<file path="src/rtl/decode_stage_pkg.sv">
// Shared core types: fetch bundle, decoded-operation record, operation classes
// and RV32I base opcodes.
package core;

    localparam int unsigned ADDR_WIDTH = 30;
    localparam int unsigned INSN_WIDTH = 32;

    localparam logic [6:0] OPC_OP     = 7'b0110011;
    localparam logic [6:0] OPC_OP_IMM = 7'b0010011;
    localparam logic [6:0] OPC_LOAD   = 7'b0000011;
    localparam logic [6:0] OPC_STORE  = 7'b0100011;
    localparam logic [6:0] OPC_BRANCH = 7'b1100011;
    localparam logic [6:0] OPC_JAL    = 7'b1101111;
    localparam logic [6:0] OPC_JALR   = 7'b1100111;
    localparam logic [6:0] OPC_LUI    = 7'b0110111;
    localparam logic [6:0] OPC_AUIPC  = 7'b0010111;
    localparam logic [6:0] OPC_SYSTEM = 7'b1110011;

    typedef struct packed {
        logic                  valid;
        logic [ADDR_WIDTH-1:0] addr;
        logic [INSN_WIDTH-1:0] insn;
    } InsnBundle;

    typedef enum logic [3:0] {
        ALU_R, ALU_I, LOAD, STORE, BRANCH, JAL, JALR, LUI, AUIPC, SYSTEM, ILLEGAL
    } OpClass;

    typedef struct packed {
        OpClass      cls;
        logic [4:0]  rd;
        logic [4:0]  rs1;
        logic [4:0]  rs2;
        logic [31:0] imm;
        logic        illegal;
    } DecodedOps;

endpackage

</file>
<file path="src/rtl/decode_stage_if.sv">
// Fetch-to-decode handshake: instruction bundle forward, ready backward.
interface decode_stage_if;
    import core::*;

    InsnBundle insn;
    logic      in_ready;

    modport master (output insn, input  in_ready);
    modport slave  (input  insn, output in_ready);
endinterface

</file>
<file path="src/rtl/decode_stage_decoder.sv">
// Combinational RV32I decoder: class, register fields, sign-extended
// immediate and register-usage flags.
module insn_decoder
    import core::*;
#(
    parameter int unsigned INSN_WIDTH = core::INSN_WIDTH
) (
    input  logic [INSN_WIDTH-1:0] insn_i,
    output DecodedOps             dec_o,
    output logic                  uses_rs1_o,
    output logic                  uses_rs2_o,
    output logic                  writes_rd_o
);

    OpClass      cls;
    logic [31:0] imm;

    always_comb begin
        cls = ILLEGAL;
        case (insn_i[6:0])
            OPC_OP:     cls = ALU_R;
            OPC_OP_IMM: cls = ALU_I;
            OPC_LOAD:   cls = LOAD;
            OPC_STORE:  cls = STORE;
            OPC_BRANCH: cls = BRANCH;
            OPC_JAL:    cls = JAL;
            OPC_JALR:   cls = JALR;
            OPC_LUI:    cls = LUI;
            OPC_AUIPC:  cls = AUIPC;
            OPC_SYSTEM: cls = SYSTEM;
            default:    cls = ILLEGAL;
        endcase
    end

    always_comb begin
        imm         = '0;
        uses_rs1_o  = 1'b0;
        uses_rs2_o  = 1'b0;
        writes_rd_o = 1'b0;
        case (cls)
            ALU_R: begin
                uses_rs1_o  = 1'b1;
                uses_rs2_o  = 1'b1;
                writes_rd_o = 1'b1;
            end
            ALU_I, LOAD, JALR: begin
                imm         = {{20{insn_i[31]}}, insn_i[31:20]};
                uses_rs1_o  = 1'b1;
                writes_rd_o = 1'b1;
            end
            STORE: begin
                imm        = {{20{insn_i[31]}}, insn_i[31:25], insn_i[11:7]};
                uses_rs1_o = 1'b1;
                uses_rs2_o = 1'b1;
            end
            BRANCH: begin
                imm        = {{19{insn_i[31]}}, insn_i[31], insn_i[7],
                              insn_i[30:25], insn_i[11:8], 1'b0};
                uses_rs1_o = 1'b1;
                uses_rs2_o = 1'b1;
            end
            JAL: begin
                imm         = {{11{insn_i[31]}}, insn_i[31], insn_i[19:12],
                               insn_i[20], insn_i[30:21], 1'b0};
                writes_rd_o = 1'b1;
            end
            LUI, AUIPC: begin
                imm         = {insn_i[31:12], 12'b0};
                writes_rd_o = 1'b1;
            end
            // CSR-style I-immediate; no scoreboard involvement
            SYSTEM:  imm = {{20{insn_i[31]}}, insn_i[31:20]};
            default: imm = '0;
        endcase
    end

    always_comb begin
        dec_o         = '0;
        dec_o.cls     = cls;
        dec_o.rd      = insn_i[11:7];
        dec_o.rs1     = insn_i[19:15];
        dec_o.rs2     = insn_i[24:20];
        dec_o.imm     = imm;
        dec_o.illegal = (cls == ILLEGAL);
    end

endmodule

</file>
<file path="src/rtl/decode_stage.sv">
// Decode stage: one-entry hold register, RAW scoreboard against writeback,
// hazard back-pressure to fetch and a saturating stall counter.
module decode_stage #(
    parameter int unsigned ADDR_WIDTH      = core::ADDR_WIDTH,
    parameter int unsigned INSN_WIDTH      = core::INSN_WIDTH,
    parameter int unsigned NUM_REGS        = 32,
    parameter int unsigned STALL_CNT_WIDTH = 16
) (
    input  logic                       clk,
    input  logic                       rst,
    decode_stage_if.slave              fe,
    input  logic                       flush,
    input  logic                       wb_valid,
    input  logic [4:0]                 wb_rd,
    output core::InsnBundle            stage_out_insn,
    output core::DecodedOps            out_dec,
    output logic [STALL_CNT_WIDTH-1:0] stall_cycles
);
    import core::*;

    localparam int unsigned IDX_W = $clog2(NUM_REGS);

    if (ADDR_WIDTH != core::ADDR_WIDTH || INSN_WIDTH != core::INSN_WIDTH || IDX_W != 5) begin : g_param_check
        $error("decode_stage: widths must match the core package bundle and 5-bit register indices");
    end

    InsnBundle           hold_q;
    logic [NUM_REGS-1:0] sb_q, sb_d;
    DecodedOps           hold_dec;
    logic                uses_rs1, uses_rs2, writes_rd;
    logic                hazard, issue, accept, stall;

    insn_decoder #(.INSN_WIDTH(INSN_WIDTH)) u_dec (
        .insn_i      (hold_q.insn),
        .dec_o       (hold_dec),
        .uses_rs1_o  (uses_rs1),
        .uses_rs2_o  (uses_rs2),
        .writes_rd_o (writes_rd)
    );

    // Registered scoreboard only: a same-cycle writeback releases next cycle.
    assign hazard = (uses_rs1 && hold_dec.rs1 != '0 && sb_q[hold_dec.rs1]) ||
                    (uses_rs2 && hold_dec.rs2 != '0 && sb_q[hold_dec.rs2]);
    assign issue       = hold_q.valid && !hazard && !flush;
    assign stall       = hold_q.valid && hazard && !flush;
    assign fe.in_ready = !hold_q.valid || issue;
    assign accept      = fe.insn.valid && fe.in_ready && !flush;

    always_comb begin
        sb_d = sb_q;
        if (wb_valid && wb_rd != '0)
            sb_d[wb_rd] = 1'b0;
        if (issue && writes_rd && hold_dec.rd != '0)
            sb_d[hold_dec.rd] = 1'b1;
        sb_d[0] = 1'b0;
    end

    always_ff @(posedge clk) begin
        if (!rst) begin
            hold_q         <= '0;
            sb_q           <= '0;
            stage_out_insn <= '0;
            out_dec        <= '0;
            stall_cycles   <= '0;
        end else begin
            sb_q <= sb_d;

            if (flush)
                hold_q.valid <= 1'b0;
            else if (accept)
                hold_q <= fe.insn;
            else if (issue)
                hold_q.valid <= 1'b0;

            stage_out_insn.valid <= issue;
            if (issue) begin
                stage_out_insn.addr <= hold_q.addr;
                stage_out_insn.insn <= hold_q.insn;
                out_dec             <= hold_dec;
            end

            if (stall && stall_cycles != '1)
                stall_cycles <= stall_cycles + STALL_CNT_WIDTH'(1);
        end
    end

endmodule

</file>
<file path="src/flat_wrapper.sv">
// flat-port wrapper written by rule: the top's interface ports become plain ports
module decode_stage_flat import core::*;
#(
    parameter int unsigned ADDR_WIDTH      = core::ADDR_WIDTH,
    parameter int unsigned INSN_WIDTH      = core::INSN_WIDTH,
    parameter int unsigned NUM_REGS        = 32,
    parameter int unsigned STALL_CNT_WIDTH = 16
)
  (clk, rst, flush, wb_valid, wb_rd, stage_out_insn, out_dec, stall_cycles, fe_insn, fe_in_ready);
  decode_stage_if fe_i ();
  input  logic clk;
  input  logic rst;
  input  logic flush;
  input  logic wb_valid;
  input  logic [4:0] wb_rd;
  output core::InsnBundle stage_out_insn;
  output core::DecodedOps out_dec;
  output logic [STALL_CNT_WIDTH-1:0] stall_cycles;
  input wire logic [$bits(fe_i.insn)-1:0] fe_insn;
  output wire logic [$bits(fe_i.in_ready)-1:0] fe_in_ready;
  assign fe_i.insn = fe_insn;
  assign fe_in_ready = fe_i.in_ready;
  decode_stage #(.ADDR_WIDTH(ADDR_WIDTH), .INSN_WIDTH(INSN_WIDTH), .NUM_REGS(NUM_REGS), .STALL_CNT_WIDTH(STALL_CNT_WIDTH)) u_core (.clk(clk), .rst(rst), .fe(fe_i), .flush(flush), .wb_valid(wb_valid), .wb_rd(wb_rd), .stage_out_insn(stage_out_insn), .out_dec(out_dec), .stall_cycles(stall_cycles));
endmodule
</file>
<file path="config.mk">
export PLATFORM = asap7
export DESIGN_NAME = decode_stage_flat
export DESIGN_NICKNAME = d
export VERILOG_FILES = /design/src/rtl/decode_stage_pkg.sv /design/src/rtl/decode_stage_if.sv /design/src/rtl/decode_stage_decoder.sv /design/src/rtl/decode_stage.sv /design/src/flat_wrapper.sv
export SDC_FILE = /design/constraint.sdc
export NUM_CORES = 1
export LEC_CHECK = 0
export BUFFER_PORTS_ARGS = -buffer_cell BUFx2_ASAP7_75t_R
export CAP_MARGIN = 5
export CORE_MARGIN = 1.2
export CORE_UTILIZATION = 54
export CORNER = TC
export DETAILED_ROUTE_END_ITERATION = 6
export PLACE_DENSITY = 0.78
export SETUP_SLACK_MARGIN = 5.0
export SYNTH_ARGS = -nofsm -noshare
export SYNTH_HDL_FRONTEND = slang
export SYNTH_SLANG_ARGS = --single-unit
</file>
<file path="constraint.sdc">
# times in ps, capacitances in fF
create_clock -name clk -period 420 [get_ports clk]
set_input_delay 63 -clock clk [delete_from_list [all_inputs] [get_ports clk]]
set_output_delay 63 -clock clk [all_outputs]
set_load 1 [all_outputs]
</file>
==> results.txt, run 1 <==
The run finished, with violations left. The final reports fail on setup timing. The routed wire length came out at 3898 µm.

The fraction of layout instances using a drive strength above 1 came out at 42.59%. Counting every net in the synthesized netlist gives 1319. The global-route M2 utilization is 28.84%. The area of the die came out at 371.9 µm².

The number of instances in the synthesized netlist is 1247. TritonCTS built the clock tree. The number of filler cells placed in the layout came out at 1399. The worst register-to-register path begins at u_core.hold_q[20]. The initial core utilization is 55.66%. Of the total synthesized cell area, the portion taken by AND, OR, NAND and NOR gates is 19.11%.

The final worst-path cycle share came out at 117.5%. The routed via count came out at 12.52k. The endpoint identified for the worst register-to-register timing path is u_core.out_dec[3]. The startpoint identified for the worst hold timing path is fe_insn[1]. In this run the tightest slew margin relative to its limit is 28.42%. The ratio of total power to cell area came out at 7249 nW/µm².

The repair_antennas step left the layout with diodes totalling 0. The reported max-cap violation count came out at 0. The worst setup timing slack at the placement stage came out at -7.403 ps. Setup repair after global routing could not meet its margin everywhere. The leading area contributor after synthesis is DFFHQNx1_ASAP7_75t_R.

The fraction of registers with async set/reset is 0%. The class of the most critical hold timing path is in2reg. The number of max-slew violations in the final report is 0. The total of endpoints with negative setup slack in the final report is 191. For hold timing, the worst endpoint is u_core.hold_q[1].

During placement, the flow inserted port buffers numbering 203. The signal arrival time at the worst endpoint came out at 430 ps. The clock skew after layout came out at 7.308 ps. The leftover overflow at the end of global routing is 0. In the global route stage, M4 resource usage came out at 3.247%. The area of the core region is 276.6 µm². The final critical delay including setup and external delays came out at 493.5 ps.

STA classifies the critical path endpoint as an output port. The top cell types in the final layout, fill and taps aside, are 212 x BUFx2_ASAP7_75t_R, 211 x INVx1_ASAP7_75t_R, 209 x DFFHQNx1_ASAP7_75t_R, 167 x OA211x2_ASAP7_75t_R, 125 x OR3x1_ASAP7_75t_R. The mean cell area of the mapped netlist is 0.1235 µm².

The area added between synthesis and finish is 21.99%. The register cell area after layout is 61.25 µm². CTS placed an instance of BUFx4_ASAP7_75t_R at the clock tree root.

The detailed placer's ending HPWL is 2601 µm. Entering global routing, the biggest net connects 61 pins. The share of synthesized area occupied by flip-flops and latches came out at 39.77%. The deepest clock path buffer count is 3. For this run, the post-layout net count is 1543.

The worst reg-to-reg setup slack came out at -36 ps. The global-route wire length before repair came out at 5694 µm. The area of placed instances came out at 168.0 µm². The worst voltage drop across the vdd grid is 2.503 mV.

After floorplanning, the core was divided into 61 placement rows. The global routing stage identified its most utilized layer as M2. For this run, the number of Yosys warnings is 1. The final routed DRC violation total came out at 0.

The final cell area excluding filler cells came out at 187.8 µm². The worst setup path is of the reg2out kind. By area the synthesized netlist is led by DFFHQNx1_ASAP7_75t_R 40%, OA211x2_ASAP7_75t_R 13%, OR3x1_ASAP7_75t_R 7.1%.

On the final layout, the worst hold slack is 9.670 ps. The footprint of the multi-input gates is 75.10 µm². The violation count after the first detailed-route iteration is 443. The floorplan die height came out at 19.29 µm. The xor and xnor fraction of the mapped netlist area came out at 0.1042%. Overall power consumption after layout is estimated at 1.362 mW. Using the TritonRoute via totals, the vias-per-cell ratio works out to 7.762. The synthesized-area fraction occupied by ao, oa, aoi and oai cells came out at 28.25%. The static power due to leakage is 203.5 nW. Along the worst path, the maximum fanout reaches 7. The placer's final routability congestion estimate is 0.5735. The launching element type of the critical path is a flop.

The final worst slack is -73.47 ps. The count of cell types in the netlist came out at 33. The detail-routed net length per standard cell came out at 2.417 µm.

The actual transition at the worst max-transition pin came out at 229.1 ps. The commonest register cell after synthesis is DFFHQNx1_ASAP7_75t_R. Before antenna repair, the detailed router went through 4 iterations. Counting instances, the worst hold path has a depth of 3. The count of pins on the block boundary is 204.

TritonCTS created 26 clock buffers. The library cell used most frequently in the layout, excluding fill and tap cells, is BUFx2_ASAP7_75t_R. Derived from the worst setup path, the maximum achievable clock frequency is 2026 MHz. Clock-pin slew was measured on the worst setup and hold paths at 17 ps. The required time at the worst-slack endpoint came out at 357 ps. The clock network latency to the later pin of the worst-skew pair came out at 100 ps. The area of the mapped netlist came out at 154.0 µm².

The total number of clock tree sinks came out at 210. The total routing usage reported by global routing is 11.70%. The number of global-route vias before repair was 10.96k. In this run, synthesis produced a sequential element count of 210. The area share of the largest cell type after synthesis is 39.77%.

Measured in cells, the most critical reg-to-reg path has a length of 13. CTS built an H-tree with a depth of 1. Global routing consumed, on the M3 layer, 22.57% of the routing resources. The count of endpoints failing hold in the final timing report came out at 0.

The count of nets left with antenna violations once routing finished came out at 0. The horizontal extent of the die is 19.29 µm. The area share of fa/ha/maj cells after synthesis is 0%.

The dominant combinational cell family by area after synthesis is compound AO/OA/AOI/OAI gates.
==> worst max-delay path, stage by stage (launching register included) <==
cell	delay, ps
DFFHQNx2_ASAP7_75t_R	78
AND2x2_ASAP7_75t_R	31
AO21x1_ASAP7_75t_R	22
AO222x2_ASAP7_75t_R	42
OR4x1_ASAP7_75t_R	37
AO33x2_ASAP7_75t_R	44
AND3x4_ASAP7_75t_R	33
NOR2x2_ASAP7_75t_R	13
INVx2_ASAP7_75t_R	9
BUFx3_ASAP7_75t_R	17
==> Yosys cell counts, types with 2 or more instances <==
cell,count
AOI21x1_ASAP7_75t_R,69
BUFx2_ASAP7_75t_R,89
AOI22x1_ASAP7_75t_R,2
OR2x2_ASAP7_75t_R,13
AO221x1_ASAP7_75t_R,6
AO22x1_ASAP7_75t_R,3
OAI21x1_ASAP7_75t_R,36
DFFHQNx1_ASAP7_75t_R,210
AND3x1_ASAP7_75t_R,26
NOR2x1_ASAP7_75t_R,11
OA21x2_ASAP7_75t_R,26
AO21x1_ASAP7_75t_R,33
AO32x1_ASAP7_75t_R,25
OR4x1_ASAP7_75t_R,17
AOI211x1_ASAP7_75t_R,7
INVx1_ASAP7_75t_R,215
AND2x2_ASAP7_75t_R,28
OR3x1_ASAP7_75t_R,125
NAND2x1_ASAP7_75t_R,100
OA211x2_ASAP7_75t_R,166
AND4x1_ASAP7_75t_R,6
BUFx12f_ASAP7_75t_R,6
BUFx6f_ASAP7_75t_R,7
BUFx3_ASAP7_75t_R,12
==> final cells by class <==
type,count,share of cell area (%)
Timing Repair Buffer,310,16.52
Sequential cell,210,32.61
Multi-Input combinational cell,708,39.99
Clock inverter,1,0.03881
Tap cell,122,1.894
Clock buffer,47,3.897
Inverter,215,5.054
==> timing repair <==
action | in CTS | in global routing
cloned | 12 | 19
setup buffers | 13 | 11
hold buffers | 2 | 0
endpoints found under the hold margin | 2 | 0
endpoints found under the setup margin | 87 | 199
gates resized for setup | 52 | 89
pin swaps | 38 | 45
==> state kept, by name, indices dropped and copies added (netlist names) <==
| signal | cells |
|---|---|
| u_core.sb_q | 31 |
| u_core.stage_out_insn | 51 |
| u_core.hold_q | 63 |
| u_core.stall_cycles | 16 |
| u_core.out_dec | 49 |
==> layer usage <==
layer,wire length [µm],vias to the layer above
M1,-,4711
M2,1419,6623
M3,1802,1039
M4,547,147
M5,127,0
M6,0,0
M7,0,-
==> stage by stage <==
step | cells | setup TNS (ps) | utilization [%]
2_1_floorplan | 1247 | 0 | -
3_3_place_gp | 1510 | 0 | 60.73
3_5_place_dp | 1510 | -130.0 | 60.73
4_1_cts | 1585 | -197.5 | 65.27
5_1_grt | 1613 | -5452 | 67.90
6_report | 1613 | -4356 | 67.90
==> power by group <==
group / leakage (nW) / total (mW) / internal [mW] / switching (mW)
Clock: 9.92 / 0.547 / 0.327 / 0.220
Sequential: 46.6 / 0.641 / 0.620 / 0.0212
Combinational: 147 / 0.173 / 0.0875 / 0.0858
==> cell families (layout without fill, tap and decap cells) <==
logic type,count (synthesis),count (layout)
AOI/OAI and AO/OA,377,378
buffers and inverters,330,573
and+or+nand+nor,329,329
DFF,210,210
xor gates and xnor gates,1,1
==> how the worst max path moves through the flow <==
stage,slack [ps],endpoint,depth (start not counted),from
6_report,-73,fe_in_ready,9,u_core.hold_q[20]
5_1_grt,-85,fe_in_ready,9,u_core.hold_q[20]
4_1_cts,-67,fe_in_ready,10,u_core.hold_q[20]
3_5_place_dp,-7,u_core.out_dec[49],10,u_core.hold_q[20]
3_3_place_gp,4,u_core.out_dec[49],10,u_core.hold_q[20]
2_1_floorplan,15,fe_in_ready,11,u_core.hold_q[20]
Note: power is estimated with default switching activity, not from simulation.
==> run 2, diff against run 1 <==
- CORE_UTILIZATION: 54 -> 50
- PLACE_DENSITY: 0.78 -> 0.73
- SYNTH_HIERARCHICAL: default -> 1
- SYNTH_MINIMUM_KEEP_SIZE: default -> 0
- clock period: 420 -> 588 ps (I/O delays scaled with it)
==> run 2 against run 1 <==
The flow now finishes without violations; clock power is 32% lower; critical path depth increased by 1; final cell count is 2.4% higher; sequential power shrank 24%; die area up 14%; clock skew rose by 0.64 ps; via count is 1.2% higher; global-route usage down 1.3 points; design area fell by 2.6%; synthesized cell count increased by 11%; largest power group unchanged; highest routed layer unchanged.
==> results.txt, run 2 <==
The flow ran to the end, and the final reports show no timing, DRC or antenna violations. The largest net degree at the start of global routing came out at 129 (+110%). The quantity of I/O buffers inserted on ports came out at 203 (unchanged). The share of synthesized area occupied by flip-flops and latches is 39.48% (-0.29 points). The number of synthesis warnings came out at 34 (+33). The cell count after placement came out at 1604 (+6.2%). The count of endpoints failing hold in the final timing report came out at 0 (unchanged). The actual transition at the worst max-transition pin is 250.2 ps (+21.11 ps). The area added between synthesis and finish came out at 10.12%. The most frequent cell after synthesis is DFFHQNx1_ASAP7_75t_R. Leaving out fill and tap cells, the most frequent cell in the layout is DFFHQNx1_ASAP7_75t_R.

The detailed placer's ending HPWL is 2643 µm (+1.6%). The synthesized design spends more area on one cell type than any other, namely DFFHQNx1_ASAP7_75t_R. Yosys attributes the largest share of cell area to DFFHQNx1_ASAP7_75t_R 39%, OA21x2_ASAP7_75t_R 9.1%, NAND2x1_ASAP7_75t_R 7.6%. The detailed-router iteration count before antenna repair came out at 4 (unchanged).

The launch instance of the worst min-delay path is fe_insn[46]. The number of H-tree levels came out at 1 (unchanged). The post-synth net total came out at 1452 (+10%). The signal arrival time at the worst endpoint came to 470 ps (+40 ps).

The worst hold path belongs to the class in2reg. The commonest cells after synthesis are 225 x DFFHQNx1_ASAP7_75t_R, 220 x INVx1_ASAP7_75t_R, 148 x OA21x2_ASAP7_75t_R. The final worst-path cycle share came out at 94.99%. The switching share of total power was 24.43% (+0.40 points). The clock skew after layout came to 7.946 ps (+0.6380 ps). The final cell area excluding filler cells came out at 183.0 µm² (-2.6%).

The area of the core region came to 323.3 µm² (+17%). The worst reg2reg path endpoint is u_core/stage_out_insn[2]. The share of the core filled with cells is 56.60% (-11 points). The fraction of registers with async set/reset came out at 0% (unchanged).

The number of global-route vias before repair came out at 11.23k (+2.5%). The area of the mapped netlist came out at 166.2 µm² (+7.9%). The final routed DRC violation total was 0 (unchanged). The post-CTS setup buffer count is 0 (-13).

The clock network latency to the later pin of the worst-skew pair is 99 ps (about the same). The net switching power came out at 0.2408 mW (-26%). The violation count after the first detailed-route iteration came out at 451 (+1.8%).

The internal portion of total power is 0.7446 mW (-28%). In the final layout, the registers with the most flip-flops are u_core/hold_q (63), u_core/stage_out_insn (63), u_core/out_dec (52). The worst slew margin relative to its limit came to 21.82% (-6.6 points).

The flop and latch count out of synthesis is 225 (+7.1%). The clock share of power was 37.5% (-2.7 points). The worst setup timing slack at the placement stage came to 86.12 ps (+93.52 ps). Setup repair after global routing left no endpoint under its margin. The per-cell via count in the routed design is 7.674 (-1.1%). The final worst slack was 29.46 ps (+102.9 ps). The deepest clock path buffer count came to 3 (unchanged). The static power due to leakage came to 170.7 nW (-16%). The number of filler cells placed in the layout came out at 1769 (+26%). The total of endpoints with negative setup slack in the final report is 0 (-100%). The number of cell instances on the worst register-to-register path is 10 (-3). The reported max-cap violation count came to 0 (unchanged).

The mean cell area of the mapped netlist came out at 0.1204 µm² (-2.5%). The cell depth of the worst min-delay path was 3 (unchanged). The cell row count came out at 66 (+8.2%). The routed wire length was 3849 µm (-1.3%). The final non-filler cell total is 1651 (+2.4%).

The count of pins on the block boundary came out at 204 (unchanged). The total clock buffers created by CTS is 27 (+3.8%). The worst setup path is launched from a flop.

The power share of the combinational group is 13.1% (+0.4 points). The number of instances in the synthesized netlist came out at 1380 (+11%). The detail-routed net length per standard cell is 2.331 µm (-3.5%). Among all flip-flop cells after synthesis, the most frequent one is DFFHQNx1_ASAP7_75t_R. The area of the die is 425.6 µm² (+14%). The global-route wire length before repair was 5904 µm (+3.7%). The ratio of total power to cell area came out at 5385 nW/µm² (-26%).

The sequential group share of total power is 49.3% (+2.2 points). The total routing usage reported by global routing is 10.37% (-1.3 points). The TritonCTS clock tree is built. The tree is rooted in a BUFx4_ASAP7_75t_R. The floorplan die height came out at 20.63 µm (+7.0%).

The fraction of layout instances using a drive strength above 1 is 33.51% (-9.1 points). The count of nets after finishing is 1573 (+1.9%). The power consumption came to 0.9856 mW (-28%). The clock slew seen by the registers of the worst setup and hold paths came out at 16 ps (about the same).

The setup total negative slack is 0 ps (+4356 ps). The critical path is of the reg2out type. The endpoint of the worst hold path is u_core/hold_q[46].

The worst setup path is captured at an output port. The total number of clock tree sinks came to 225 (+7.1%). The number of max-slew violations in the final report is 0 (unchanged). The number of diodes is 0 (unchanged). The final critical delay including setup and external delays is 558.5 ps. The startpoint of the lowest-slack register-to-register path is u_core/hold_q[15].

The horizontal extent of the die came out at 20.63 µm (+7.0%). The largest fanout of any net on the critical path is 25 (+18). The worst reg-to-reg setup slack is 51 ps (+87 ps).

The initial core utilization came out at 51.40% (-4.3 points). The area share of the largest cell type after synthesis came out at 39.48% (-0.29 points). The remaining antenna violation count is 0 (unchanged).

The maximum clock frequency came out at 1790 MHz. The required time at the worst-slack endpoint came to 500 ps (+143 ps). Leaving out fill and tap cells, the most frequent cells in the layout are 225 x DFFHQNx1_ASAP7_75t_R, 219 x INVx1_ASAP7_75t_R, 211 x BUFx2_ASAP7_75t_R, 148 x OA21x2_ASAP7_75t_R, 144 x NAND2x1_ASAP7_75t_R. The placer's final routability congestion estimate was 0.5644 (-1.6%). The routed via count came to 12.67k (+1.2%). The worst voltage drop across the vdd grid came out at 1.617 mV (-35%). The count of cell types in the netlist came out at 35 (+6.1%). The worst hold margin is 30.41 ps (+20.74 ps). The leftover overflow at the end of global routing is 0 (unchanged).

The area of placed instances came out at 176.2 µm² (+4.9%).
[run 2: cell count changes in the layout (fill, tap and decap cells not counted), moves of 33 or more]
cell and change:
AND4x1_ASAP7_75t_R +70, OR3x1_ASAP7_75t_R -33, AO21x1_ASAP7_75t_R +59, AOI21x1_ASAP7_75t_R -35, OA21x2_ASAP7_75t_R +122, NAND2x1_ASAP7_75t_R +66
OA211x2_ASAP7_75t_R -119
[run 2: power by group through the flow]
stage / logic (mW) / clock network, mW / registers [mW]
after floorplan: 0.106 / 0 / 0.500
after global placement: 0.128 / 0 / 0.501
after detailed placement: 0.129 / 0 / 0.501
after CTS: 0.129 / 0.371 / 0.486
after global routing: 0.136 / 0.386 / 0.486
final: 0.130 / 0.370 / 0.486
[run 2: worst max path at each step]
stage                           endpoint         startpoint  cells past startpoint
2_1_floorplan                fe_in_ready  u_core/hold_q[21]                     14
3_3_place_gp    u_core/stage_out_insn[8]  u_core/hold_q[20]                     11
3_5_place_dp   u_core/stage_out_insn[10]  u_core/hold_q[15]                     10
4_1_cts                      fe_in_ready  u_core/hold_q[15]                     10
5_1_grt                      fe_in_ready  u_core/hold_q[21]                      9
6_report                     fe_in_ready  u_core/hold_q[15]                     10
[run 2: what timing repair did]
action | 4_1_cts | 5_1_grt
gates resized for setup | 0 | 3
hold buffers | 0 | 0
endpoints found under the setup margin | 0 | 1
[run 2: kinds of logic after synthesis]
| group | after synthesis | synth area share [%] |
|---|---|---|
| simple gates | 410 | 22.87 |
| compound gates | 396 | 25.49 |
| buf+inv | 347 | 11.97 |
| flops | 225 | 39.48 |
| xor+xnor | 2 | 0.1930 |
[run 2: metal layers]
metal | vias to the layer above | wire length (µm) | part of all wire, % | track usage, %
M6 | 0 | 0 | 0 | 0
M3 | 913 | 1798 | 47 | 19.86
M7 | - | 0 | 0 | 0
M4 | 164 | 431 | 11 | 2.797
M1 | 4954 | - | - | -
M2 | 6638 | 1473 | 38 | 25.37
M5 | 0 | 145 | 3.8 | 2.571
[run 2: cell type report]
class	count	area [µm²]	area share [%]
tap	132	3.849	2.103
sequential	225	65.61	35.85
multi-input combinational	808	80.69	44.09
timing repair buffer	217	16.34	8.931
clock buffer	45	6.619	3.617
inverter	222	9.754	5.330
clock inverter	2	0.1458	0.07967
[run 2: critical path: stages, from the launching register on]
cell and delay, ps:
DFFHQNx1_ASAP7_75t_R 56, INVx1_ASAP7_75t_R 27, BUFx4f_ASAP7_75t_R 41, INVx1_ASAP7_75t_R 30, OA211x2_ASAP7_75t_R 46, OR4x1_ASAP7_75t_R 42, NAND3x1_ASAP7_75t_R 14, AO221x1_ASAP7_75t_R 48
NAND3x1_ASAP7_75t_R 25, NAND2x1_ASAP7_75t_R 16, BUFx2_ASAP7_75t_R 22
==> run 3, diff against run 2 <==
- PLACE_DENSITY: 0.73 -> 0.74
- SYNTH_HIERARCHICAL: 1 -> default
- SYNTH_MINIMUM_KEEP_SIZE: 0 -> default
==> run 3 against run 2 <==
Worst setup slack got worse by 10 ps; total power fell by 5.6%; combinational power is 20% lower; sequential share of layout area shrank 0.12 points; clock skew down 0.55 ps; first-iteration DRC count fell by 12%; final cell count is 7.3% lower; clock power barely moved; design area fell by 6.3%; critical path depth stayed put; critical path type unchanged.
==> results.txt, run 3 (synthesis results as in run 1) <==
The per-cell via count in the routed design is 7.587 (-1.1%). Leaving out fill and tap cells, the most frequent cells in the layout are 213 x INVx1_ASAP7_75t_R, 209 x BUFx2_ASAP7_75t_R, 206 x DFFHQNx1_ASAP7_75t_R, 166 x OA211x2_ASAP7_75t_R, 125 x OR3x1_ASAP7_75t_R. The class of the most critical hold timing path is in2reg. The initial core utilization was 50.93% (-0.47 points). The total clock buffers created by CTS came to 26 (-3.7%). The worst setup path is launched from a flop. The largest net degree at the start of global routing came out at 92 (-29%). Setup repair after global routing left no endpoint under its margin. The total number of clock tree sinks came to 210 (-6.7%).

The worst setup timing slack at the placement stage came out at 66.62 ps (-19.49 ps). The count of nets after finishing came to 1454 (-7.6%). The number of filler cells placed in the layout was 1613 (-8.8%).

The final critical delay including setup and external delays came out at 568.8 ps (+10.29 ps). The fraction of layout instances using a drive strength above 1 is 36.88% (+3.4 points). The routed via count is 11.61k (-8.4%). More flip-flops sit in one register than any other, and that register is u_core.hold_q. Relative to the synthesized area, the layout overhead comes to 11.41%. The final worst slack came out at 19.18 ps (-10.29 ps). The largest registers in the layout are u_core.hold_q (63), u_core.stage_out_insn (51), u_core.out_dec (49). The worst hold margin was 24.76 ps (-5.651 ps). The detailed placer's ending HPWL came to 2530 µm (-4.3%). The largest individual stage delay along the critical path comes from the cell DFFHQNx2_ASAP7_75t_R.

The ratio of total power to cell area was 5426 nW/µm² (+0.76%). The quantity of I/O buffers inserted on ports is 203 (unchanged). The count of pins on the block boundary came out at 204 (unchanged). The buffer and inverter count on the worst path came out at 3 (-1). The detail-routed net length per standard cell came out at 2.288 µm (-1.8%). The clock slew seen by the registers of the worst setup and hold paths is 16 ps (about the same). The area of placed instances is 164.4 µm² (-6.7%). The routed wire length is 3501 µm (-9.0%). The total routing usage reported by global routing came to 10.37% (about the same). The number of global-route vias before repair is 10.46k (-6.9%). The remaining antenna violation count is 0 (unchanged). The required time at the worst-slack endpoint came out at 500 ps (about the same). The leftover overflow at the end of global routing is 0 (unchanged). The number of diodes is 0 (unchanged). The flow ran to the end, and the final reports show no timing, DRC or antenna violations. The largest fanout of any net on the critical path is 13 (-48%). The highest cell delay on the worst timing path is 88 ps (+32 ps). The clock skew after layout is 7.400 ps (-0.5453 ps). The library cell used as clock root buffer is BUFx4_ASAP7_75t_R. The number of H-tree levels is 1 (unchanged).

The actual transition at the worst max-transition pin is 261.8 ps (+11.67 ps). The violation count after the first detailed-route iteration is 396 (-12%). The final worst-path cycle share came out at 96.74% (+1.7 points).

The signal on the critical path passes through BUFx3 -> AND2x2 -> AO21x1 -> AND3x1 -> OR4x1 -> AO33x2 -> AND3x4 -> NOR2x1 -> INVx1 -> BUFx2. The kind of cell with the highest combined delay along the critical path is simple AND/OR/NAND/NOR gates. The maximum clock frequency is 1758 MHz (-1.8%). The area of the die is 397.9 µm² (-6.5%). The count of endpoints failing hold in the final timing report was 0 (unchanged). The number of max-slew violations in the final report is 0 (unchanged). The final cell area excluding filler cells is 171.5 µm² (-6.3%).

The placer's final routability congestion estimate is 0.5599 (-0.80%). The setup total negative slack is 0 ps (unchanged). The floorplan die height is 19.95 µm (-3.3%). The post-CTS setup buffer count is 0 (unchanged).

The signal arrival time at the worst endpoint is 481 ps (+10 ps). The area of the core region came out at 302.3 µm² (-6.5%). The TritonCTS clock tree is built.

The total of endpoints with negative setup slack in the final report is 0 (unchanged). The deepest clock path buffer count came out at 3 (unchanged). The worst voltage drop across the vdd grid is 1.856 mV (+15%). The static power due to leakage is 164.9 nW (-3.4%).

The clock network latency to the later pin of the worst-skew pair is 97 ps (-2 ps). The horizontal extent of the die is 19.95 µm (-3.3%). The share of the core filled with cells was 56.74% (+0.14 points). The most common cell after layout, fill and taps aside is INVx1_ASAP7_75t_R. The cell row count came out at 64 (-3.0%).

The final routed DRC violation total was 0 (unchanged). The worst setup path is captured at an output port. The global-route wire length before repair came out at 5415 µm (-8.3%). The flip-flop count of the largest register, all copies and words added came out at 63. The worst slew margin relative to its limit is 18.17% (-3.6 points).

The worst setup path is of the reg2out kind. The detailed-router iteration count before antenna repair came out at 4 (unchanged). The reported max-cap violation count is 0 (unchanged).
[run 3: changes by cell type in the layout (fill, tap and decap cells not counted), sizes merged, moves of 35 or more]
cell / change
AND4: -67
AO21: -57
NAND2: -44
OA211: +118
AOI21: +35
OA21: -122
[run 3: final cells by class]
class / instances / area, µm² / share of cell area (%)
Sequential cell: 210 / 61.29 / 35.73
Tap cell: 128 / 3.732 / 2.176
Clock buffer: 46 / 6.823 / 3.978
Multi-Input combinational cell: 707 / 73.21 / 42.68
Timing Repair Buffer: 222 / 16.88 / 9.843
Inverter: 215 / 9.448 / 5.508
Clock inverter: 2 / 0.1458 / 0.08500
[run 3: final timing paths]
path,start,to,slack (ps),depth (start not counted)
hold reg to reg,u_core.out_dec[1],u_core.out_dec[1],59,1
hold / removal,fe_insn[3],u_core.hold_q[3],25,2
setup / recovery,u_core.hold_q[20],fe_in_ready,19,10
setup reg to reg,u_core.hold_q[20],u_core.hold_q[22],105,10
[run 3: worst reg2reg max path: cells and delay by family (launching register included)]
family / cells / stage delay, ps
AO/OA/AOI/OAI: 4 / 171
buffers and inverters: 2 / 100
flip-flops: 1 / 88
AND/OR/NAND/NOR: 4 / 108
[run 3: per-layer routing]
layer  global-route usage, %  vias to the layer above  wire [µm]
M6                         0                        0          0
M1                         -                     4529          -
M7                         0                        -          0
M4                     3.628                      136        471
M3                     19.70                      792       1583
M2                     25.07                     6151       1313
M5                     2.267                        0        133
[run 3: timing repair]
item / in CTS / in global routing
hold buffers: 0 / 0
endpoints found under the setup margin: 1 / 1
gates resized for setup: 3 / 4
[run 3: stage by stage]
step,instances,power [mW]
6_report,1530,0.9308
3_3_place_gp,1482,0.5748
2_1_floorplan,1247,0.5552
4_1_cts,1530,0.9333
5_1_grt,1530,0.9524
3_5_place_dp,1482,0.5760
[run 3: power by group]
group	total, mW	internal (mW)	switching [mW]
logic	0.104	0.0502	0.0536
registers	0.459	0.443	0.0164
clock network	0.368	0.214	0.154
total	0.931	0.707	0.224
